`config.mk`:
```
export PLATFORM = asap7
export DESIGN_NAME = reg_release_flat
export DESIGN_NICKNAME = d
export VERILOG_FILES = /design/src/rtl/reg_release_if.sv /design/src/rtl/reg_release.sv /design/src/flat_wrapper.sv
export SDC_FILE = /design/constraint.sdc
export NUM_CORES = 1
export LEC_CHECK = 0
export ABC_AREA = 1
export BUFFER_PORTS_ARGS = -buffer_cell BUFx2_ASAP7_75t_R
export CAP_MARGIN = 20
export CORE_ASPECT_RATIO = 1.75
export CORE_UTILIZATION = 56
export CORNER = TC
export CTS_CLUSTER_DIAMETER = 15
export DETAILED_ROUTE_END_ITERATION = 7
export PLACE_DENSITY_LB_ADDON = 0.05
export REMOVE_ABC_BUFFERS = 1
export SLEW_MARGIN = 10
export SYNTH_ARGS = -nofsm -noshare
export SYNTH_HDL_FRONTEND = slang
export SYNTH_SLANG_ARGS = --single-unit
```
`constraint.sdc`:
```
# times in ps, capacitances in fF
create_clock -name clk -period 880 [get_ports clk]
set_clock_uncertainty 5 [all_clocks]
set_input_delay 176 -clock clk [delete_from_list [all_inputs] [get_ports clk]]
set_output_delay 176 -clock clk [all_outputs]
set_load 1 [all_outputs]
```
`src/rtl/reg_release_if.sv`:
```
// Bundles the retire-side inputs and the free-list put group of reg_release.
interface reg_release_if #(
  parameter int NUM_PREGS = 64,
  parameter int TAG_WIDTH = 6,
  parameter int MAX_IO    = 3,
  parameter int BUF_DEPTH = 8
);
  logic [MAX_IO-1:0]             ret_valid;
  logic [MAX_IO-1:0]             ret_has_dest;
  logic [TAG_WIDTH-1:0]          ret_tag [MAX_IO];
  logic                          ret_ready;
  logic [$clog2(NUM_PREGS):0]    fl_len;
  logic [MAX_IO-1:0]             put_en;
  logic [TAG_WIDTH-1:0]          put [MAX_IO];
  logic [$clog2(BUF_DEPTH):0]    pending;
  logic                          dup_err;

  modport master (
    output ret_valid, ret_has_dest, ret_tag, fl_len,
    input  ret_ready, put_en, put, pending, dup_err
  );

  modport slave (
    input  ret_valid, ret_has_dest, ret_tag, fl_len,
    output ret_ready, put_en, put, pending, dup_err
  );
endinterface

```
`src/rtl/reg_release.sv`:
```
// Compacts stale tags from retiring instructions into a ring buffer and drains them into the free list.
// Define REG_RELEASE_DUPCHK_EN to drop double-freed tags and flag them on dup_err.
module reg_release #(
  parameter int NUM_PREGS = 64,
  parameter int TAG_WIDTH = 6,
  parameter int MAX_IO    = 3,
  parameter int BUF_DEPTH = 8
) (
  input  logic         clk,
  input  logic         rst,
  reg_release_if.slave io
);
  localparam int PW = $clog2(BUF_DEPTH);
  localparam int CW = PW + 1;
  localparam int LW = $clog2(NUM_PREGS) + 2;

  logic [TAG_WIDTH-1:0] r_buf [BUF_DEPTH];
  logic [PW-1:0]        r_head;
  logic [PW-1:0]        r_tail;
  logic [CW-1:0]        r_count;
  logic [MAX_IO-1:0]    r_put_en;
  logic [TAG_WIDTH-1:0] r_put [MAX_IO];

  logic                 w_ready;
  logic [CW-1:0]        w_free;
  logic [MAX_IO-1:0]    w_rel;
  logic [MAX_IO-1:0]    w_dup;
  logic [MAX_IO-1:0]    w_en;
  logic [CW-1:0]        w_off [MAX_IO];
  logic [CW-1:0]        w_acc;
  logic [CW-1:0]        w_k;
  logic [LW-1:0]        w_used;
  logic [LW-1:0]        w_room;

  assign w_free  = CW'(BUF_DEPTH) - r_count;
  assign w_ready = (w_free >= CW'(MAX_IO));

`ifdef REG_RELEASE_DUPCHK_EN
  logic [NUM_PREGS-1:0] r_bitmap;
  logic [NUM_PREGS-1:0] w_map_nxt;
  logic                 r_dup_err;

  // A tag is a duplicate if it is already held/driven, or repeats a lower slot of this group.
  always_comb begin
    w_dup = '0;
    for (int i = 0; i < MAX_IO; i++) begin
      if (r_bitmap[io.ret_tag[i]]) w_dup[i] = 1'b1;
      for (int j = 0; j < i; j++) begin
        if (io.ret_valid[j] && io.ret_has_dest[j] && (io.ret_tag[j] == io.ret_tag[i]))
          w_dup[i] = 1'b1;
      end
    end
  end

  always_comb begin
    w_map_nxt = r_bitmap;
    for (int j = 0; j < MAX_IO; j++)
      if (r_put_en[j]) w_map_nxt[r_put[j]] = 1'b0;
    for (int i = 0; i < MAX_IO; i++)
      if (w_rel[i]) w_map_nxt[io.ret_tag[i]] = 1'b1;
  end

  always_ff @(posedge clk or posedge rst) begin
    if (rst) begin
      r_bitmap  <= '0;
      r_dup_err <= 1'b0;
    end else begin
      r_bitmap  <= w_map_nxt;
      r_dup_err <= w_ready && |(w_dup & io.ret_valid & io.ret_has_dest);
    end
  end

  assign io.dup_err = r_dup_err;
`else
  assign w_dup      = '0;
  assign io.dup_err = 1'b0;
`endif

  assign w_rel = io.ret_valid & io.ret_has_dest & ~w_dup & {MAX_IO{w_ready}};

  always_comb begin
    w_acc = '0;
    for (int i = 0; i < MAX_IO; i++) begin
      w_off[i] = w_acc;
      w_acc    = w_acc + CW'(w_rel[i]);
    end
  end

  // The group on put lands in the free list at this edge, so it is not yet in fl_len.
  always_comb begin
    w_used = LW'(io.fl_len);
    for (int j = 0; j < MAX_IO; j++)
      w_used = w_used + LW'(r_put_en[j]);
    w_room = (w_used >= LW'(NUM_PREGS)) ? '0 : LW'(NUM_PREGS) - w_used;
    w_en   = '0;
    w_k    = '0;
    for (int j = 0; j < MAX_IO; j++) begin
      if ((CW'(j) < r_count) && (LW'(j) < w_room)) begin
        w_en[j] = 1'b1;
        w_k     = w_k + CW'(1);
      end
    end
  end

  always_ff @(posedge clk) begin
    for (int i = 0; i < MAX_IO; i++)
      if (w_rel[i]) r_buf[r_tail + PW'(w_off[i])] <= io.ret_tag[i];
  end

  always_ff @(posedge clk or posedge rst) begin
    if (rst) begin
      r_head   <= '0;
      r_tail   <= '0;
      r_count  <= '0;
      r_put_en <= '0;
      for (int j = 0; j < MAX_IO; j++) r_put[j] <= '0;
    end else begin
      r_tail   <= r_tail + PW'(w_acc);
      r_head   <= r_head + PW'(w_k);
      r_count  <= r_count + w_acc - w_k;
      r_put_en <= w_en;
      for (int j = 0; j < MAX_IO; j++)
        r_put[j] <= w_en[j] ? r_buf[r_head + PW'(j)] : '0;
    end
  end

  assign io.ret_ready = w_ready;
  assign io.put_en    = r_put_en;
  assign io.pending   = r_count;
  always_comb begin
    for (int j = 0; j < MAX_IO; j++) io.put[j] = r_put[j];
  end
endmodule

```
`src/flat_wrapper.sv`:
```
// flat-port wrapper written by rule: the top's interface ports become plain ports
module reg_release_flat 
#(
  parameter int NUM_PREGS = 64,
  parameter int TAG_WIDTH = 6,
  parameter int MAX_IO    = 3,
  parameter int BUF_DEPTH = 8
)
  (clk, rst, io_ret_valid, io_ret_has_dest, io_ret_tag, io_fl_len, io_ret_ready, io_put_en, io_put, io_pending, io_dup_err);
  reg_release_if #(.NUM_PREGS(NUM_PREGS), .TAG_WIDTH(TAG_WIDTH), .MAX_IO(MAX_IO), .BUF_DEPTH(BUF_DEPTH)) io_i ();
  input  logic clk;
  input  logic rst;
  input wire logic [$bits(io_i.ret_valid)-1:0] io_ret_valid;
  input wire logic [$bits(io_i.ret_has_dest)-1:0] io_ret_has_dest;
  input wire logic [$bits(io_i.ret_tag)-1:0] io_ret_tag;
  input wire logic [$bits(io_i.fl_len)-1:0] io_fl_len;
  output wire logic [$bits(io_i.ret_ready)-1:0] io_ret_ready;
  output wire logic [$bits(io_i.put_en)-1:0] io_put_en;
  output wire logic [$bits(io_i.put)-1:0] io_put;
  output wire logic [$bits(io_i.pending)-1:0] io_pending;
  output wire logic [$bits(io_i.dup_err)-1:0] io_dup_err;
  assign io_i.ret_valid = io_ret_valid;
  assign io_i.ret_has_dest = io_ret_has_dest;
  assign io_i.ret_tag = {>>{io_ret_tag}};
  assign io_i.fl_len = io_fl_len;
  assign io_ret_ready = io_i.ret_ready;
  assign io_put_en = io_i.put_en;
  assign io_put = {>>{io_i.put}};
  assign io_pending = io_i.pending;
  assign io_dup_err = io_i.dup_err;
  reg_release #(.NUM_PREGS(NUM_PREGS), .TAG_WIDTH(TAG_WIDTH), .MAX_IO(MAX_IO), .BUF_DEPTH(BUF_DEPTH)) u_core (.clk(clk), .rst(rst), .io(io_i));
endmodule
```
`asap7_excerpts/config.mk`:
```
# Excerpt of asap7/config.mk
# The design's config.mk overrides what is set with ?=.
export DONT_USE_CELLS          = *x1p*_ASAP7* *xp*_ASAP7*
export DONT_USE_CELLS          += SDF* ICG*
export IO_PLACER_H             ?= M4
export IO_PLACER_V             ?= M5
export PLACE_DENSITY ?= 0.60
export MIN_ROUTING_LAYER       ?= M2
export MIN_CLK_ROUTING_LAYER   ?= M4
export MAX_ROUTING_LAYER       ?= M7
```
`asap7_excerpts/tech.lef`:
```
# Excerpt of asap7/lef/asap7_tech_1x_201209.lef
LAYER M2
  TYPE ROUTING ;
  DIRECTION HORIZONTAL ;
  WIDTH 0.018 ;
  PITCH 0.045 0.036 ;
END M2
LAYER M3
  TYPE ROUTING ;
  DIRECTION VERTICAL ;
  PITCH 0.036 ;
  WIDTH 0.018 ;
END M3
LAYER M4
  TYPE ROUTING ;
  DIRECTION HORIZONTAL ;
  PITCH 0.048 ;
  WIDTH 0.024 ;
END M4
LAYER M5
  TYPE ROUTING ;
  DIRECTION VERTICAL ;
  PITCH 0.048 ;
  WIDTH 0.024 ;
END M5
LAYER M6
  TYPE ROUTING ;
  DIRECTION HORIZONTAL ;
  PITCH 0.064 ;
  WIDTH 0.032 ;
END M6
LAYER M7
  TYPE ROUTING ;
  DIRECTION VERTICAL ;
  PITCH 0.064 ;
  WIDTH 0.032 ;
  TYPE ROUTING ;
  DIRECTION VERTICAL ;
END M7
# Excerpt of asap7/lef/asap7sc7p5t_28_R_1x_220121a.lef
SITE asap7sc7p5t
  CLASS CORE ;
  SIZE 0.054 BY 0.270 ;
END asap7sc7p5t
```
`asap7_excerpts/setRC.tcl`:
```
# Excerpt of asap7/setRC.tcl
# Resistance in kohm and capacitance in fF, per um of wire. Final timing uses extracted values instead.
set_layer_rc -layer M2 -resistance 4.62311E-02 -capacitance 1.84542E-01
set_layer_rc -layer M3 -resistance 3.63251E-02 -capacitance 1.53955E-01
set_layer_rc -layer M4 -resistance 2.03083E-02 -capacitance 1.89434E-01
set_layer_rc -layer M5 -resistance 1.93005E-02 -capacitance 1.71593E-01
set_layer_rc -layer M6 -resistance 1.18619E-02 -capacitance 1.76146E-01
set_layer_rc -layer M7 -resistance 1.25311E-02 -capacitance 1.47030E-01
set_wire_rc -signal -resistance 3.23151E-02 -capacitance 1.73323E-01
set_wire_rc -clock -resistance 5.13971E-02 -capacitance 1.44549E-01
```
`asap7_excerpts/cells.lib`:
```
/* Parts of the Liberty data used for synthesis and timing (excerpt, values as in the source).
   Cells: for some kinds of gate, the type with the most total area after synthesis of the first
   run. Some cells of the worst setup path after layout of the first run are included. Delay tables
   are given for some arcs of that path, cut to the rows and columns near its slews and loads. Where
   several tables fit an arc's edges, the slowest sets its delay; tables that set no delay on this
   path are left out. All files have the units and conditions of the first. Everything else is left
   out. */
/* asap7/lib/NLDM/asap7sc7p5t_AO_RVT_TT_nldm_211120.lib.gz */
library (asap7sc7p5t_AO_RVT_TT_nldm_211120) {
  delay_model : table_lookup;
  capacitive_load_unit (1,ff);
  leakage_power_unit : "1pW";
  time_unit : "1ps";
  voltage_unit : "1V";
  input_threshold_pct_fall : 50;
  input_threshold_pct_rise : 50;
  nom_temperature : 25;
  nom_voltage : 0.7;
  output_threshold_pct_fall : 50;
  output_threshold_pct_rise : 50;
  slew_lower_threshold_pct_fall : 10;
  slew_lower_threshold_pct_rise : 10;
  slew_upper_threshold_pct_fall : 90;
  slew_upper_threshold_pct_rise : 90;
  operating_conditions (PVT_0P7V_25C) {
    process : 1;
    temperature : 25;
    voltage : 0.7;
  }
  lu_table_template (delay_template_7x7_x1) {
    variable_1 : input_net_transition;
    variable_2 : total_output_net_capacitance;
  }
  cell (AOI21x1_ASAP7_75t_R) {
    area : 0.11664;
    leakage_power () {
      value : 126.959;
    }
    pin (Y) {
      direction : output;
      function : "(!A1 * !B) + (!A2 * !B)";
      timing () {
        related_pin : "A2";
        timing_sense : negative_unate;
        timing_type : combinational;
        cell_fall (delay_template_7x7_x1) {
          index_1 ("5, 10, 20, 40");
          index_2 ("0.72, 1.44");
          values ( \
            "7.811, 9.91174", \
            "9.02455, 11.1392", \
            "10.9649, 13.3614", \
            "13.8808, 16.7794" \
          );
        }
      }
    }
    pin (A1) {
      direction : input;
      capacitance : 1.11252;
    }
    pin (A2) {
      direction : input;
      capacitance : 0.963289;
    }
    pin (B) {
      direction : input;
      capacitance : 1.13437;
    }
  }
}
/* asap7/lib/NLDM/asap7sc7p5t_INVBUF_RVT_TT_nldm_220122.lib.gz */
library (asap7sc7p5t_INVBUF_RVT_TT_nldm_211120) {
  lu_table_template (delay_template_7x7_x1) {
    variable_1 : input_net_transition;
    variable_2 : total_output_net_capacitance;
  }
  cell (BUFx2_ASAP7_75t_R) {
    area : 0.0729;
    pin (Y) {
      direction : output;
      function : "A";
      timing () {
        related_pin : "A";
        timing_sense : positive_unate;
        timing_type : combinational;
        cell_rise (delay_template_7x7_x1) {
          index_1 ("5, 10");
          index_2 ("1.44, 2.88");
          values ( \
            "17.1391, 20.4947", \
            "18.9382, 22.2233" \
          );
        }
      }
    }
    pin (A) {
      direction : input;
      capacitance : 0.534279;
    }
  }
  cell (INVx1_ASAP7_75t_R) {
    area : 0.04374;
    pin (Y) {
      direction : output;
      function : "!A";
      timing () {
        related_pin : "A";
        timing_sense : negative_unate;
        timing_type : combinational;
        cell_fall (delay_template_7x7_x1) {
          index_1 ("5, 10, 20, 40, 80");
          index_2 ("1.44, 2.88, 5.76");
          values ( \
            "8.39622, 13.0781, 22.4237", \
            "10.1596, 14.8368, 24.1492", \
            "13.3743, 18.4017, 27.697", \
            "17.8226, 24.5832, 35.049", \
            "23.7179, 33.1966, 47.1425" \
          );
        }
      }
    }
    pin (A) {
      direction : input;
      capacitance : 0.619928;
    }
  }
}
/* asap7/lib/NLDM/asap7sc7p5t_OA_RVT_TT_nldm_211120.lib.gz */
library (asap7sc7p5t_OA_RVT_TT_nldm_211120) {
  lu_table_template (delay_template_7x7_x1) {
    variable_1 : input_net_transition;
    variable_2 : total_output_net_capacitance;
  }
  cell (OAI21x1_ASAP7_75t_R) {
    area : 0.11664;
    leakage_power () {
      value : 140.085;
    }
    pin (Y) {
      direction : output;
      function : "(!A1 * !A2) + (!B)";
      timing () {
        related_pin : "B";
        timing_sense : negative_unate;
        timing_type : combinational;
        when : "(!A1 * A2)";
        cell_fall (delay_template_7x7_x1) {
          index_1 ("40, 80, 160");
          index_2 ("0.72, 1.44");
          values ( \
            "15.9785, 19.4435", \
            "20.6534, 25.3402", \
            "26.772, 32.9743" \
          );
        }
      }
    }
    pin (A1) {
      direction : input;
      capacitance : 1.1124;
    }
    pin (A2) {
      direction : input;
      capacitance : 0.952497;
    }
    pin (B) {
      direction : input;
      capacitance : 1.25069;
    }
  }
}
/* asap7/lib/NLDM/asap7sc7p5t_SEQ_RVT_TT_nldm_220123.lib */
library (asap7sc7p5t_SEQ_RVT_TT_nldm_220123) {
  cell (DFFHQNx1_ASAP7_75t_R) {
    area : 0.2916;
    leakage_power () {
      value : 229.737;
    }
    pin (QN) {
      direction : output;
      function : "IQN";
    }
    pin (CLK) {
      direction : input;
      capacitance : 0.474736;
    }
    pin (D) {
      direction : input;
      capacitance : 0.558822;
    }
    ff (IQN,IQNN) {
      clocked_on : "CLK";
      next_state : "!D";
    }
  }
}
/* asap7/lib/NLDM/asap7sc7p5t_SIMPLE_RVT_TT_nldm_211120.lib.gz */
library (asap7sc7p5t_SIMPLE_RVT_TT_nldm_211120) {
  lu_table_template (delay_template_7x7_x1) {
    variable_1 : input_net_transition;
    variable_2 : total_output_net_capacitance;
  }
  cell (AND2x2_ASAP7_75t_R) {
    area : 0.08748;
    pin (Y) {
      direction : output;
      function : "(A * B)";
      timing () {
        related_pin : "A";
        timing_sense : positive_unate;
        timing_type : combinational;
        cell_fall (delay_template_7x7_x1) {
          index_1 ("40, 80, 160");
          index_2 ("1.44, 2.88");
          values ( \
            "32.0602, 35.2617", \
            "42.0096, 45.4473", \
            "56.0245, 59.8294" \
          );
        }
      }
    }
    pin (A) {
      direction : input;
      capacitance : 0.483326;
    }
    pin (B) {
      direction : input;
      capacitance : 0.526322;
    }
  }
  cell (FAx1_ASAP7_75t_R) {
    area : 0.20412;
    pin (CON) {
      direction : output;
      function : "(!A * !B) + (!A * !CI) + (!B * !CI)";
    }
    pin (SN) {
      direction : output;
      function : "(A * B * !CI) + (A * !B * CI) + (!A * B * CI) + (!A * !B * !CI)";
      timing () {
        related_pin : "B";
        timing_sense : non_unate;
        timing_type : combinational;
        cell_fall (delay_template_7x7_x1) {
          index_1 ("40, 80, 160");
          index_2 ("2.88, 5.76");
          values ( \
            "88.0844, 141.621", \
            "101.631, 154.981", \
            "123.849, 180.847" \
          );
        }
      }
    }
    pin (A) {
      direction : input;
      capacitance : 1.82696;
    }
    pin (B) {
      direction : input;
      capacitance : 1.99671;
    }
    pin (CI) {
      direction : input;
      capacitance : 1.49446;
    }
  }
  cell (NOR2x1_ASAP7_75t_R) {
    area : 0.08748;
    leakage_power () {
      value : 82.0628;
    }
    pin (Y) {
      direction : output;
      function : "(!A * !B)";
    }
    pin (A) {
      direction : input;
      capacitance : 1.00136;
    }
    pin (B) {
      direction : input;
      capacitance : 1.01718;
    }
  }
  cell (XOR2x2_ASAP7_75t_R) {
    area : 0.16038;
    pin (Y) {
      direction : output;
      function : "(A * !B) + (!A * B)";
      timing () {
        related_pin : "A";
        timing_sense : negative_unate;
        timing_type : combinational;
        when : "B";
        cell_rise (delay_template_7x7_x1) {
          index_1 ("5, 10, 20, 40");
          index_2 ("1.44, 2.88, 5.76");
          values ( \
            "32.1664, 35.9781, 42.4961", \
            "33.7981, 37.603, 44.1245", \
            "37.0541, 40.8184, 47.3287", \
            "42.2355, 46.0374, 52.5525" \
          );
        }
      }
    }
    pin (A) {
      direction : input;
      capacitance : 0.920837;
    }
    pin (B) {
      direction : input;
      capacitance : 0.972031;
    }
  }
}
```
Yosys cells after proc, flatten, opt, wreduce, memory -nomap -nowiden
Memories as Yosys holds them, arrays and structs flattened.
Index checks and enable logic that the tools add are counted.
{"block": "word_totals", "ram_bits": 48, "input_bits": 33, "n_memories": 1, "register_bits": 31}
{"memory": "u_core.r_buf", "words": 8, "width": 6, "rd": 3, "rd_clocked_by_memory_dff": 0, "write_ports": 3, "line": "reg_release.sv:17", "source": "logic [TAG_WIDTH-1:0] r_buf [BUF_DEPTH];"}
{"block": "op_classes", "bitwise_logic": 2, "n_mux": 16, "reduce_logical": 3, "addsub": 17, "order_cmp": 8}
{"cell": "6-bit 2-to-1 mux", "count": 3}
{"cell": "8-bit by 1-bit adder with 8-bit output", "count": 2}
{"cell": "1-bit by 8-bit less-than comparator with 1-bit output (first input constant)", "count": 2}
{"cell": "1-bit 2-to-1 mux", "count": 10}
{"cell": "3-bit adder", "count": 3}
{"cell": "7-bit by 1-bit adder with 8-bit output", "count": 1}
{"cell": "8-bit by 7-bit greater-or-equal comparator with 1-bit output (second input constant)", "count": 1}
{"cell": "1-bit by 4-bit less-than comparator with 1-bit output (first input constant)", "count": 2}
{"cell": "2-bit by 8-bit less-than comparator with 1-bit output (first input constant)", "count": 1}
{"cell": "4-bit 2-to-1 mux", "count": 2}
{"cell": "8-bit 2-to-1 mux", "count": 1}
{"cell": "7-bit by 8-bit subtractor with 8-bit output (first input constant)", "count": 1}
{"cell": "3-bit bitwise AND", "count": 2}
{"cell": "4-bit by 1-bit adder with 4-bit output", "count": 1}
{"cell": "4-bit by 1-bit adder with 4-bit output (second input constant)", "count": 1}
{"cell": "4-bit adder", "count": 1}
{"cell": "4-bit by 2-bit greater-or-equal comparator with 1-bit output (second input constant)", "count": 1}
{"cell": "2-bit by 4-bit less-than comparator with 1-bit output (first input constant)", "count": 1}
{"cell": "4-bit subtractor", "count": 1}
{"cell": "4-bit subtractor (first input constant)", "count": 1}
{"cell": "3-bit by 1-bit adder with 3-bit output", "count": 1}
{"cell": "3-bit by 1-bit adder with 3-bit output (second input constant)", "count": 1}
{"cell": "3-bit by 2-bit adder with 3-bit output (second input constant)", "count": 1}
{"cell": "1-bit logical AND", "count": 3}
{"cell": "2 further kinds", "count": 2}

Logic depth before layout (Yosys ltp)
Gate-level depths: netlist of the first run.
{"block": "logic_depth", "word_depth": 13, "ltp_mapped": 20, "ltp_nobuf": 17}

Least setup slack after synthesis of the first run
OpenSTA, ideal clock, no wires.
{"block": "synth_path", "kind": "input to register", "startpoint": "in io_fl_len[0]", "endpoint": "reg u_core.r_count[3] (netlist: u_core.io.pending[3])", "cell_stages": 16, "required_time_ps": 856.1, "t_arrival_ps": 713.4, "path_slack_ps": 142.7, "setup_ps": 18.9, "cell_sequence": "INVx1 -> FAx1 -> AND2x2 -> FAx1 -> INVx1 -> NAND3x1 -> AOI21x1 -> INVx1 -> AOI21x1 -> AOI21x1 -> FAx1 -> INVx1 -> OAI21x1 -> AOI21x1 -> AOI21x1 -> XOR2x2"}
{"block": "synth_between", "elab_chain_len": 13}
{"element": "from (decl)", "line": "flat_wrapper.sv:16", "source": "input wire logic [$bits(io_i.fl_len)-1:0] io_fl_len;"}
{"element": "7-bit by 1-bit adder with 8-bit output (*)", "line": "reg_release.sv:93", "source": "w_used = w_used + LW'(r_put_en[j]);"}
{"element": "8-bit by 1-bit adder with 8-bit output (*) (2 in series)", "line": "reg_release.sv:93"}
{"element": "7-bit by 8-bit subtractor with 8-bit output / 8-bit by 7-bit greater-or-equal comparator with 1-bit output (equally long branches)", "line": "reg_release.sv:94", "source": "w_room = (w_used >= LW'(NUM_PREGS)) ? '0 : LW'(NUM_PREGS) - w_used;"}
{"element": "8-bit 2-to-1 mux (*)", "line": "reg_release.sv:94"}
{"element": "1-bit by 8-bit less-than comparator with 1-bit output", "line": "reg_release.sv:98", "source": "if ((CW'(j) < r_count) && (LW'(j) < w_room)) begin"}
{"element": "1-bit logical AND", "line": "reg_release.sv:98"}
{"element": "1-bit 2-to-1 mux", "line": "reg_release.sv:98"}
{"element": "1-bit by 1-bit adder with 2-bit output", "line": "reg_release.sv:100", "source": "w_k = w_k + CW'(1);"}
{"element": "4-bit 2-to-1 mux", "line": "reg_release.sv:98"}
{"element": "4-bit by 1-bit adder with 4-bit output", "line": "reg_release.sv:100"}
{"element": "4-bit 2-to-1 mux (*)", "line": "reg_release.sv:98"}
{"element": "4-bit subtractor (*)", "line": "reg_release.sv:120", "source": "r_count <= r_count + w_acc - w_k;"}
{"element": "to (signal assigned)", "line": "reg_release.sv:120"}
{"element": "to (decl)", "line": "reg_release.sv:20", "source": "logic [CW-1:0] r_count;"}
Mark *: on every way between the ends. The rest lies on a longest branch, timed or not.

Worst setup path after layout of the first run
Same ends and word-level chain as after synthesis.

Use of the excerpt's cells after synthesis of the first run
{"cell": "DFFHQNx1", "count": 48, "total_area_um2": 13.997}
{"cell": "OAI21x1", "count": 68, "total_area_um2": 7.932}
{"cell": "AOI21x1", "count": 65, "total_area_um2": 7.582}
{"cell": "NOR2x1", "count": 70, "total_area_um2": 6.124}
{"cell": "INVx1", "count": 115, "total_area_um2": 5.030}
{"cell": "BUFx2", "count": 33, "total_area_um2": 2.406}
{"cell": "XOR2x2", "count": 14, "total_area_um2": 2.245}
{"cell": "AND2x2", "count": 21, "total_area_um2": 1.837}
{"cell": "FAx1", "count": 8, "total_area_um2": 1.633}
{"cell": "types not in the excerpt (26)", "count": 378, "total_area_um2": 49.222}
{"cell": "total", "count": 820, "total_area_um2": 98.007}

Cell delays on the worst setup path of the routed design of the first run
Loads are pin plus wire capacitance. Wire resistance can move a delay away from a plain table lookup.
{"block": "layout_path_start", "kind": "input to register", "port_arrival_ps": 176.0}
{"cell": "BUFx2", "pins": "A -> Y", "edge_in_out": "rise -> rise", "input_wire_delay_ps": 0.1, "in_slew_ps": 0.2, "output_load_fF": 0.67, "cell_delay_ps": 13.6}
{"cell": "INVx1", "pins": "A -> Y", "edge_in_out": "rise -> fall", "input_wire_delay_ps": 0.0, "in_slew_ps": 7.4, "output_load_fF": 1.54, "cell_delay_ps": 9.5}
{"cell": "FAx1", "pins": "CI -> CON", "edge_in_out": "fall -> rise", "input_wire_delay_ps": 0.1, "in_slew_ps": 12.8, "output_load_fF": 3.21, "cell_delay_ps": 40.7}
{"cell": "FAx1", "pins": "CON -> SN", "edge_in_out": "rise -> fall", "input_wire_delay_ps": 0.0, "in_slew_ps": 75.9, "output_load_fF": 2.54, "cell_delay_ps": 37.5}
{"cell": "AND2x2", "pins": "A -> Y", "edge_in_out": "fall -> fall", "input_wire_delay_ps": 0.1, "in_slew_ps": 78.4, "output_load_fF": 1.73, "cell_delay_ps": 42.2}
{"cell": "FAx1", "pins": "CI -> CON", "edge_in_out": "fall -> rise", "input_wire_delay_ps": 0.2, "in_slew_ps": 13.4, "output_load_fF": 3.06, "cell_delay_ps": 39.7}
{"cell": "INVx1", "pins": "A -> Y", "edge_in_out": "rise -> fall", "input_wire_delay_ps": 0.2, "in_slew_ps": 76.0, "output_load_fF": 3.03, "cell_delay_ps": 32.9}
{"cell": "NAND3x1", "pins": "A -> Y", "edge_in_out": "fall -> rise", "input_wire_delay_ps": 0.2, "in_slew_ps": 38.1, "output_load_fF": 2.23, "cell_delay_ps": 27.3}
{"cell": "AOI21x1", "pins": "A1 -> Y", "edge_in_out": "rise -> fall", "input_wire_delay_ps": 0.2, "in_slew_ps": 32.4, "output_load_fF": 4.32, "cell_delay_ps": 27.1}
{"cell": "INVx1", "pins": "A -> Y", "edge_in_out": "fall -> rise", "input_wire_delay_ps": 0.2, "in_slew_ps": 36.2, "output_load_fF": 2.53, "cell_delay_ps": 25.0}
{"cell": "AOI21x1", "pins": "A1 -> Y", "edge_in_out": "rise -> fall", "input_wire_delay_ps": 0.1, "in_slew_ps": 30.8, "output_load_fF": 1.08, "cell_delay_ps": 15.7}
{"cell": "AOI21x1", "pins": "A2 -> Y", "edge_in_out": "fall -> rise", "input_wire_delay_ps": 0.1, "in_slew_ps": 17.0, "output_load_fF": 5.84, "cell_delay_ps": 33.2}
{"cell": "FAx1", "pins": "B -> SN", "edge_in_out": "rise -> fall", "input_wire_delay_ps": 0.8, "in_slew_ps": 59.6, "output_load_fF": 5.42, "cell_delay_ps": 139.9}
{"cell": "INVx1", "pins": "A -> Y", "edge_in_out": "fall -> rise", "input_wire_delay_ps": 0.4, "in_slew_ps": 159.6, "output_load_fF": 1.44, "cell_delay_ps": 38.2}
{"cell": "OAI21x1", "pins": "B -> Y", "edge_in_out": "rise -> fall", "input_wire_delay_ps": 0.1, "in_slew_ps": 45.7, "output_load_fF": 1.42, "cell_delay_ps": 20.2}
{"cell": "AOI21x1", "pins": "A1 -> Y", "edge_in_out": "fall -> rise", "input_wire_delay_ps": 0.2, "in_slew_ps": 22.2, "output_load_fF": 1.03, "cell_delay_ps": 15.0}
{"cell": "AOI21x1", "pins": "A2 -> Y", "edge_in_out": "rise -> fall", "input_wire_delay_ps": 0.1, "in_slew_ps": 18.6, "output_load_fF": 1.17, "cell_delay_ps": 12.1}
{"cell": "XOR2x2", "pins": "A -> Y", "edge_in_out": "fall -> rise", "input_wire_delay_ps": 0.1, "in_slew_ps": 17.7, "output_load_fF": 0.65, "cell_delay_ps": 34.2}
{"block": "layout_capture", "t_arrival_ps": 783.4, "required_time_ps": 924.0, "path_slack_ps": 140.6}

==> results of run 1 <==
layout make-up:
cell class | count | area, um^2 | area share
Tap cell | 128 | 3.73 | 0.0350
Timing Repair Buffer | 63 | 4.67 | 0.0437
Tie cell | 32 | 1.40 | 0.0131
Clock buffer | 14 | 2.19 | 0.0205
Clock inverter | 2 | 0.175 | 0.00164
Multi-Input combinational cell | 565 | 62.6 | 0.587
Inverter | 131 | 6.11 | 0.0573
Sequential cell | 79 | 25.7 | 0.241
worst min-delay path by stage:
stage | startpoint | to | slack, ps | cells past startpoint
global route | u_core.r_buf[4][4]$_DFFE_PP_ | u_core.r_buf[4][4]$_DFFE_PP_ | 67 | 3
finish | u_core.r_buf[4][4]$_DFFE_PP_ | u_core.r_buf[4][4]$_DFFE_PP_ | 64 | 3
global placement | u_core.r_buf[4][2]$_DFFE_PP_ | u_core.r_buf[4][2]$_DFFE_PP_ | 64 | 3
floorplan | u_core.r_buf[0][5]$_DFFE_PP_ | u_core.r_buf[0][5]$_DFFE_PP_ | 60 | 3
detailed placement | u_core.r_buf[4][4]$_DFFE_PP_ | u_core.r_buf[4][4]$_DFFE_PP_ | 64 | 3
CTS | u_core.r_buf[4][4]$_DFFE_PP_ | u_core.r_buf[4][4]$_DFFE_PP_ | 63 | 3
through the flow:
step / utilization / hold slack [ps] / std cells / setup slack (ps)
finish: 0.621 / 63.5 / 1014 / 141
global route: 0.621 / 67.4 / 1014 / 113
CTS: 0.621 / 63.4 / 1014 / 137
detailed placement: 0.607 / 63.7 / 998 / 67.8
global placement: 0.607 / 63.8 / 998 / 86.7
floorplan: - / 59.9 / 807 / 143
layer usage:
layer  up-vias  global-route usage  wire, um
M6           0                   0         0
M7           -                   0         0
M4          54              0.0198       119
M1        2802                   -         -
M2        3889               0.212       697
M3         280               0.297      1340
M5           0              0.0393        92
sequential cells by signal (all words and copies together), names as in the netlist:
name               count
u_core.r_buf          48
u_core.io.put         18
u_core.io.pending      4
u_core.io.put_en       3
u_core.r_head          3
u_core.r_tail          3
cells by family (layout without fill, tap and decap cells):
family,Yosys count,in the layout,share of synthesized area
AO/OA/AOI/OAI,320,320,0.368
AND/OR/NAND/NOR,220,220,0.227
buffers and inverters,174,210,0.0973
flip-flops,79,79,0.263
XOR/XNOR,17,17,0.0278
adder cells (fa/ha/maj),8,8,0.0167
other,2,32,0.000893
placed cells by master (no fill, tap or decap), types with 4 or more instances in the layout:
master,instances
INVx1,115
NOR2x1,70
OAI21x1,68
AO21x1,65
AOI21x1,65
NAND2x1,63
BUFx2,59
OA21x2,56
DFFHQNx1,48
AO22x1,36
DFFASRHQNx1,31
TIEHIx1,31
AND2x2,21
AOI22x1,17
NOR3x1,17
NAND2x2,14
XOR2x2,14
OA22x2,12
AND3x1,11
INVx2,10
NAND3x1,9
BUFx4,9
FAx1,8
AND4x1,6
BUFx3,5
INVx4,4
OR3x1,4
power groups by stage:
stage | Sequential, mW | Combinational, mW | Clock (mW)
final | 0.238 | 0.627 | 0.0891
after floorplan | 0.245 | 0.527 | 0
after global placement | 0.242 | 0.616 | 0
after global routing | 0.241 | 0.658 | 0.0918
after CTS | 0.238 | 0.626 | 0.0889
after detailed placement | 0.243 | 0.625 | 0
worst max-delay path, cell delays in order:
cell	delay (ps)
BUFx2	14
INVx1	10
FAx1	78
AND2x2	42
FAx1	40
INVx1	33
NAND3x1	27
AOI21x1	27
INVx1	25
AOI21x1	16
AOI21x1	33
FAx1	140
INVx1	38
OAI21x1	20
AOI21x1	15
AOI21x1	12
XOR2x2	34
==> reports/metrics.csv, run 1 <==
metric,value,unit
netlist_top_cells_area,"DFFHQNx1 14%, DFFASRHQNx1 12%, OAI21x1 8.1%",
yosys_warnings,1,
netlist-cell-type-count,35,
power_switching_share,0.471,
drt_iter0_markers,145,
grt_use_total,0.119,
design_area,107,um^2
cts_inserted_buffers,9,
detail-route-antenna-nets,0,
p_seq_frac,0.250,
place_area,104,um^2
viasPerCell,6.93,
rsz0062_at_grt,no,
dp_hpwl,1930,um
drc,0,
nets,922,
initial_core_util,0.571,
ios,60,
port_buffers,58,
die_area,234,um^2
firstDrtPassIters,4,
ctsResizeCount,0,
switching_power,0.449,mW
synth_area_leader_cell,DFFHQNx1,
setup.worst_path.end,u_core.io.pending[3]$_DFF_PP0_,
clock-sinks,79,
worstMarginPinSlew,180,ps
clkLatencyLatePin,67,ps
power_frac_comb,0.657,
outcome,"finished, final reports clean",
place_congestion,0.606,
p_int,0.505,mW
area_delta_synth_final,8.82,%
period_share,0.840,
cp.arrival,783,ps
num_rows,64,
reg2reg_from,u_core.io.put_en[2]$_DFF_PP0_,
ctsHoldBuffers,0,
layout-drive-gt1-share,0.247,
wire_per_inst,2.22,um
critPathKind,in -> reg,
cp-start-kind,input pin,
reg2reg_slack,192,ps
setup_viol,0,
grt-ovfl-total,0,
rr_worst_depth,15,
p_per_area,8940,mW/mm^2
synth.most_common_cell,INVx1,
fmax,1350,MHz
async_flop_share,0.392,
htree_levels,3,
r2r-end,u_core.io.pending[3]$_DFF_PP0_,
netlist_area,98.0,um^2
synth_top_area_frac,0.143,
core,172,um^2
tns,0,ps
clockBufferDepth,2,
min_path_type,reg -> reg,
path_clk_slew,29,ps
cp-end-kind,flip-flop,
die_h,19.5,um
postSynthAreaPerCell,0.120,um^2
slew_violations,0,
fillers,1035,
totalPowerFinal,0.954,mW
maxCapViolations,0,
startpoint,io_fl_len[0],
ys.flop_type,DFFHQNx1,
seq_area_frac_synth,0.263,
cp.required,924,ps
min_period,739,ps
vias,7025,
grt_max_degree,59,
synth_seq_cells,79,
cts-root-buf,BUFx4,
diodes,0,
grt_pass1_vias,6763,
max_slew_margin,0.438,
p_clk_frac,0.093,
critical_path.max_fanout,4,
cts_tree,built,
post-cts-setup-buffers,0,
leakage,77.4,nW
syn_inst,820,
peakVddDrop,0.00318,V
grt_pass1_wl,3540,um
hold_viol_final,0,
netlist_top_cells_count,"115 x INVx1, 70 x NOR2x1, 68 x OAI21x1, 65 x AO21x1, 65 x AOI21x1",
die_w,12,um
wirelength,2250,um
No activity file was read; power rests on OpenSTA's default activity.
==> inputs of run 2 (changes only) <==
==> constraint.sdc (replaced) <==
# times in ps, capacitances in fF
create_clock -name clk -period 760 [get_ports clk]
set_clock_uncertainty 5 [all_clocks]
set_input_delay 152 -clock clk [delete_from_list [all_inputs] [get_ports clk]]
set_output_delay 152 -clock clk [all_outputs]
set_load 1 [all_outputs]
==> run 2 against run 1 <==
Net effect:
- cell area grew 0.33%
- sequential power up 16%
- utilization grew 0.20 points
- critical path type unchanged
- highest routed layer unchanged
==> reports/metrics.csv, run 2 (synthesized netlist as in run 1, its figures left out) <==
metric,value,unit,change
outcome,"finished, final reports clean",,
layout-drive-gt1-share,0.248,,+0.000849
num_rows,64,,unchanged
drt_iter0_markers,127,,-12%
cp_cell_sequence,"BUFx2, INVx1, FAx1, AND2x2, FAx1, INVx1, NOR2x1, NOR2x1, NOR2x1, AOI21x1, AOI21x1, FAx1, INVx1, OAI21x1, AOI21x1, AOI21x1, XOR2x2",,
crit_top_cell,AOI21x1,,
worstMarginPinSlew,176,ps,-3.73 ps
grt-ovfl-total,0,,unchanged
cp.arrival,739,ps,-45 ps
min_period,696,ps,
cp.required,803,ps,-121 ps
vias,7141,,+1.7%
rsz0062_at_grt,no,,
p_per_area,10400,mW/mm^2,+17%
crit_cells,17,,unchanged
diodes,0,,unchanged
critical_path.slowest_cell,FAx1,,
rr_worst_depth,15,,unchanged
area_delta_synth_final,9.18,%,
largest_reg_flops,48,,unchanged
initial_core_util,0.571,,unchanged
viasPerCell,7.04,,+1.6%
maxCapViolations,0,,unchanged
critical_path.max_fanout,4,,unchanged
ios,60,,unchanged
layout_commonest_cell,INVx1,,
tns,0,ps,unchanged
grt_pass1_wl,3490,um,-1.5%
crit_path_max_incr_delay,139,ps,about the same
max_slew_margin,0.449,,+0.0116
wirelength,2250,um,-0.13%
place_congestion,0.600,,-0.89%
peakVddDrop,0.00408,V,+28%
leakage,78.0,nW,+0.75%
cp_top_family,adder cells,,
final_util,0.623,,+0.00204
clkLatencyLatePin,67,ps,about the same
die_area,234,um^2,unchanged
wire_per_inst,2.21,um,-0.23%
clock-sinks,79,,unchanged
fmax,1440,MHz,
critPathKind,in -> reg,,
grt_pass1_vias,6704,,-0.87%
port_buffers,58,,unchanged
slew_violations,0,,unchanged
htree_levels,3,,unchanged
period_share,0.916,,
drc,0,,unchanged
final_cell_mix,"115 x INVx1, 70 x NOR2x1, 68 x OAI21x1, 65 x AO21x1, 65 x AOI21x1",,
cts_tree,built,,
hold_viol_final,0,,unchanged
ctsResizeCount,0,,unchanged
clockBufferDepth,2,,unchanged
cp-end-kind,flip-flop,,
place_area,104,um^2,about the same
firstDrtPassIters,4,,unchanged
instances_no_fill,1015,,+0.099%
min_path_cells,3,,unchanged
min_from,u_core.r_buf[4][5]$_DFFE_PP_,,
ctsHoldBuffers,0,,unchanged
post-cts-setup-buffers,0,,unchanged
detail-route-antenna-nets,0,,unchanged
dp_hpwl,1910,um,-1.1%
cts-root-buf,BUFx4,,
die_h,19.5,um,unchanged
place_inst,999,,+0.10%
startpoint,io_fl_len[0],,
core,172,um^2,unchanged
die_w,12,um,unchanged
setup_viol,0,,unchanged
nets,923,,+0.11%
grt_use_total,0.118,,-0.00144
cts_inserted_buffers,9,,unchanged
reg2reg_from,u_core.io.put_en[2]$_DFF_PP0_,,
path_clk_slew,28,ps,about the same
design_area,107,um^2,+0.33%
grt_max_degree,59,,unchanged
fillers,1029,,-0.58%
cp-start-kind,input pin,,
min_path_type,reg -> reg,,
worst-path-buf-inv,4,,-1
run 2: cell types whose count changed in the layout (fill, tap and decap cells not counted):
| cell | delta |
|---|---|
| BUFx3 | +1 |
| BUFx24 | +1 |
| BUFx10 | -1 |
| INVx5 | +1 |
| BUFx2 | -1 |
run 2: per-layer routing:
metal,vias up,GRT usage,part of all wire,routed length (um)
M7,-,0,0,0
M6,0,0,0,0
M5,0,0.0369,0.037,84
M4,52,0.0223,0.060,136
M3,326,0.294,0.60,1340
M2,3959,0.208,0.30,685
M1,2804,-,-,-
run 2: tightest hold or removal path: cells and delay by family, from the launching register on:
family                 cells  cell delay (ps)
buffers and inverters      1               14
AOI/OAI and AO/OA          1                8
DFF                        1               51
and+or+nand+nor            1               13
run 2: final timing paths:
check / to / slack (ps)
worst max-delay path: u_core.io.pending[3]$_DFF_PP0_ / 64
worst max register to register: u_core.io.pending[3]$_DFF_PP0_ / 92
max in group asynchronous: u_core.io.put[1]$_DFF_PP0_ / 607
worst min-delay path: u_core.r_buf[4][5]$_DFFE_PP_ / 65
worst min register to register: u_core.r_buf[4][5]$_DFFE_PP_ / 65
min in group asynchronous: u_core.r_tail[0]$_DFF_PP0_ / 109
run 2: power by group:
part	internal (mW)	switching, mW
Combinational	0.303	0.425
Clock	0.0650	0.0471
Sequential	0.224	0.0509
Total	0.592	0.523
run 2: through the flow:
step,power [mW],hold slack [ps],setup slack [ps]
5_1_grt,1.15,68.2,37.9
3_3_place_gp,0.993,64.5,3.87
2_1_floorplan,0.894,59.9,46.6
4_1_cts,1.11,63.9,61.4
6_report,1.12,64.5,63.9
3_5_place_dp,1.00,64.0,-6.72
run 2: layout make-up:
cell class / count / area (um^2) / share of cell area
clock buffers: 13 / 2.35 / 0.0219
clock inverters: 3 / 0.277 / 0.00259
inverters: 131 / 6.11 / 0.0571
multi-input cells: 565 / 62.6 / 0.585
flip-flops and latches: 79 / 25.7 / 0.241
well taps: 128 / 3.73 / 0.0349
tie cells: 32 / 1.40 / 0.0131
repair buffers: 64 / 4.75 / 0.0444
==> inputs of run 3 (changes only) <==
--- a/config.mk
+++ b/config.mk
@@ -8,8 +8,10 @@
 export ABC_AREA = 1
 export BUFFER_PORTS_ARGS = -buffer_cell BUFx2_ASAP7_75t_R
 export CAP_MARGIN = 20
+export CELL_PAD_IN_SITES_DETAIL_PLACEMENT = 1
+export CELL_PAD_IN_SITES_GLOBAL_PLACEMENT = 2
 export CORE_ASPECT_RATIO = 1.75
-export CORE_UTILIZATION = 56
+export CORE_UTILIZATION = 40
 export CORNER = TC
 export CTS_CLUSTER_DIAMETER = 15
 export DETAILED_ROUTE_END_ITERATION = 7
==> run 3 against run 2 <==
Net effect:
- sequential share of layout area barely moved
- first-iteration DRC count shrank 24%
- largest power group unchanged
- clock-buffer cell count fell by 1
- non-clock buffer count down 1
==> reports/metrics.csv, run 3 (synthesized netlist as in run 1, its figures left out) <==
metric,value,unit,change
die_area,314,um^2,+34%
slew_violations,0,,unchanged
cts-root-buf,BUFx4,,
grt_max_degree,47,,-20%
holdWs,66.2,ps,+1.72 ps
post-cts-setup-buffers,0,,unchanged
fmax,1420,MHz,-0.90%
totalPowerFinal,1.10,mW,-1.1%
min_period,702,ps,+6.31 ps
reg2reg_from,u_core.io.put_en[2]$_DFF_PP0_,,
p_int,0.571,mW,-3.6%
cts_inserted_buffers,9,,unchanged
viasPerCell,6.84,,-2.8%
grt-ovfl-total,0,,unchanged
switching_power,0.532,mW,+1.7%
cp.required,805,ps,+3 ps
cp-end-kind,flip-flop,,
layout_commonest_cell,INVx1,,
preCtsSetupSlack,-13.6,ps,-6.87 ps
peakVddDrop,0.00220,V,-46%
min_path_type,reg -> reg,,
critical_path.max_fanout,4,,unchanged
rsz0062_at_grt,no,,
cts_tree,built,,
grt_pass1_wl,4040,um,+16%
firstDrtPassIters,3,,-1
wire_per_inst,2.56,um,+16%
tns,0,ps,unchanged
final_cell_mix,"115 x INVx1, 70 x NOR2x1, 68 x OAI21x1, 65 x AO21x1, 65 x AOI21x1",,
critPathKind,in -> reg,,
ctsResizeCount,0,,unchanged
p_per_area,10300,mW/mm^2,-1.0%
core,242,um^2,+41%
wl_m3,1610,um,+20%
startpoint,io_fl_len[0],,
htree_levels,3,,unchanged
min_from,u_core.r_buf[0][1]$_DFFE_PP_,,
path_clk_slew,29,ps,about the same
hold_viol_final,0,,unchanged
detail-route-antenna-nets,0,,unchanged
setup_viol,0,,unchanged
die_h,22.7,um,+16%
p_seq_frac,0.252,,+0.005
port_buffers,58,,unchanged
ctsHoldBuffers,0,,unchanged
power_switching_share,0.482,,+0.0133
ios,60,,unchanged
maxCapViolations,0,,unchanged
period_share,0.924,,+0.00831
clock-sinks,79,,unchanged
largest_reg_flops,48,,unchanged
nets,922,,-0.11%
die_w,13.8,um,+15%
area_delta_synth_final,9.13,%,about the same
wl_m2,876,um,+28%
p_clk_frac,0.083,,-0.018
worstMarginPinSlew,180,ps,+3.49 ps
design_area,107,um^2,about the same
drt_iter0_markers,96,,-24%
dp_hpwl,2250,um,+18%
setup_ws,57.6,ps,-6.31 ps
cp.arrival,748,ps,+9 ps
grt_use_total,0.107,,-0.0110
clkLatencyLatePin,69,ps,+2 ps
wirelength,2660,um,+18%
vias,7097,,-0.62%
leakage,76.7,nW,-1.6%
crit_path_max_incr_delay,132,ps,-6 ps
max_slew_margin,0.438,,-0.0109
drc,0,,unchanged
cp-start-kind,input pin,,
outcome,"finished, final reports clean",,
critical_path.slowest_cell,FAx1,,
cp_cell_sequence,"BUFx2, INVx1, FAx1, AND2x2, FAx1, INVx1, NOR2x1, NOR2x1, NOR2x1, AOI21x1, AOI21x1, FAx1, INVx1, OAI21x1, AOI21x1, AOI21x1, XOR2x2",,
layout-drive-gt1-share,0.247,,-0.000849
diodes,0,,unchanged
grt_pass1_vias,7039,,+5.0%
clockBufferDepth,2,,unchanged
crit_top_cell,AOI21x1,,
place_area,105,um^2,+0.59%
place_congestion,0.551,,-8.2%
num_rows,76,,+19%
wl_m4,109,um,-20%
power_frac_comb,0.665,,+0.012
initial_core_util,0.406,,-0.165
-- run 3: critical path, delay by kind of cell --
kind	cells	cell delay, ps
XOR/XNOR	1	35
AO/OA/AOI/OAI	5	82
buffers and inverters	4	90
AND/OR/NAND/NOR	4	102
adder cells (fa/ha/maj)	3	284
-- run 3: power by group through the flow --
stage / combinational, mW / sequential (mW) / clock (mW)
2_1_floorplan: 0.610 / 0.284 / 0
3_3_place_gp: 0.727 / 0.283 / 0
3_5_place_dp: 0.736 / 0.284 / 0
4_1_cts: 0.738 / 0.279 / 0.0922
5_1_grt: 0.772 / 0.283 / 0.0965
6_report: 0.734 / 0.278 / 0.0913
-- run 3: per-layer routing --
metal | global-route usage | up-vias | part of all wire
M4 | 0.0228 | 30 | 0.041
M3 | 0.272 | 221 | 0.61
M5 | 0.0252 | 0 | 0.023
M2 | 0.188 | 4044 | 0.33
M7 | 0 | - | 0
M1 | - | 2802 | -
M6 | 0 | 0 | 0
-- run 3: layout make-up --
| cell class | count | area, um^2 |
|---|---|---|
| tap | 152 | 4.43 |
| timing repair buffer | 63 | 4.67 |
| sequential | 79 | 25.7 |
| clock buffer | 12 | 1.68 |
| clock inverter | 4 | 0.292 |
| inverter | 131 | 6.11 |
| fill | 1638 | 135 |
| multi-input combinational | 565 | 62.6 |
| tie | 32 | 1.40 |
-- run 3: worst paths after layout --
path	end	slack (ps)	cells past startpoint
worst max-delay path	u_core.io.pending[3]$_DFF_PP0_	58	17
worst min-delay path	u_core.r_buf[0][1]$_DFFE_PP_	66	3
worst max register to register	u_core.io.pending[3]$_DFF_PP0_	86	15
worst min register to register	u_core.r_buf[0][1]$_DFFE_PP_	66	3
max in group asynchronous	u_core.r_tail[2]$_DFF_PP0_	606	3
min in group asynchronous	u_core.io.put[3]$_DFF_PP0_	107	3
-- run 3: per-stage QoR --
step | std cells | util
2_1_floorplan | 807 | -
3_3_place_gp | 1022 | 0.435
3_5_place_dp | 1022 | 0.435
4_1_cts | 1038 | 0.443
5_1_grt | 1038 | 0.443
6_report | 1038 | 0.443
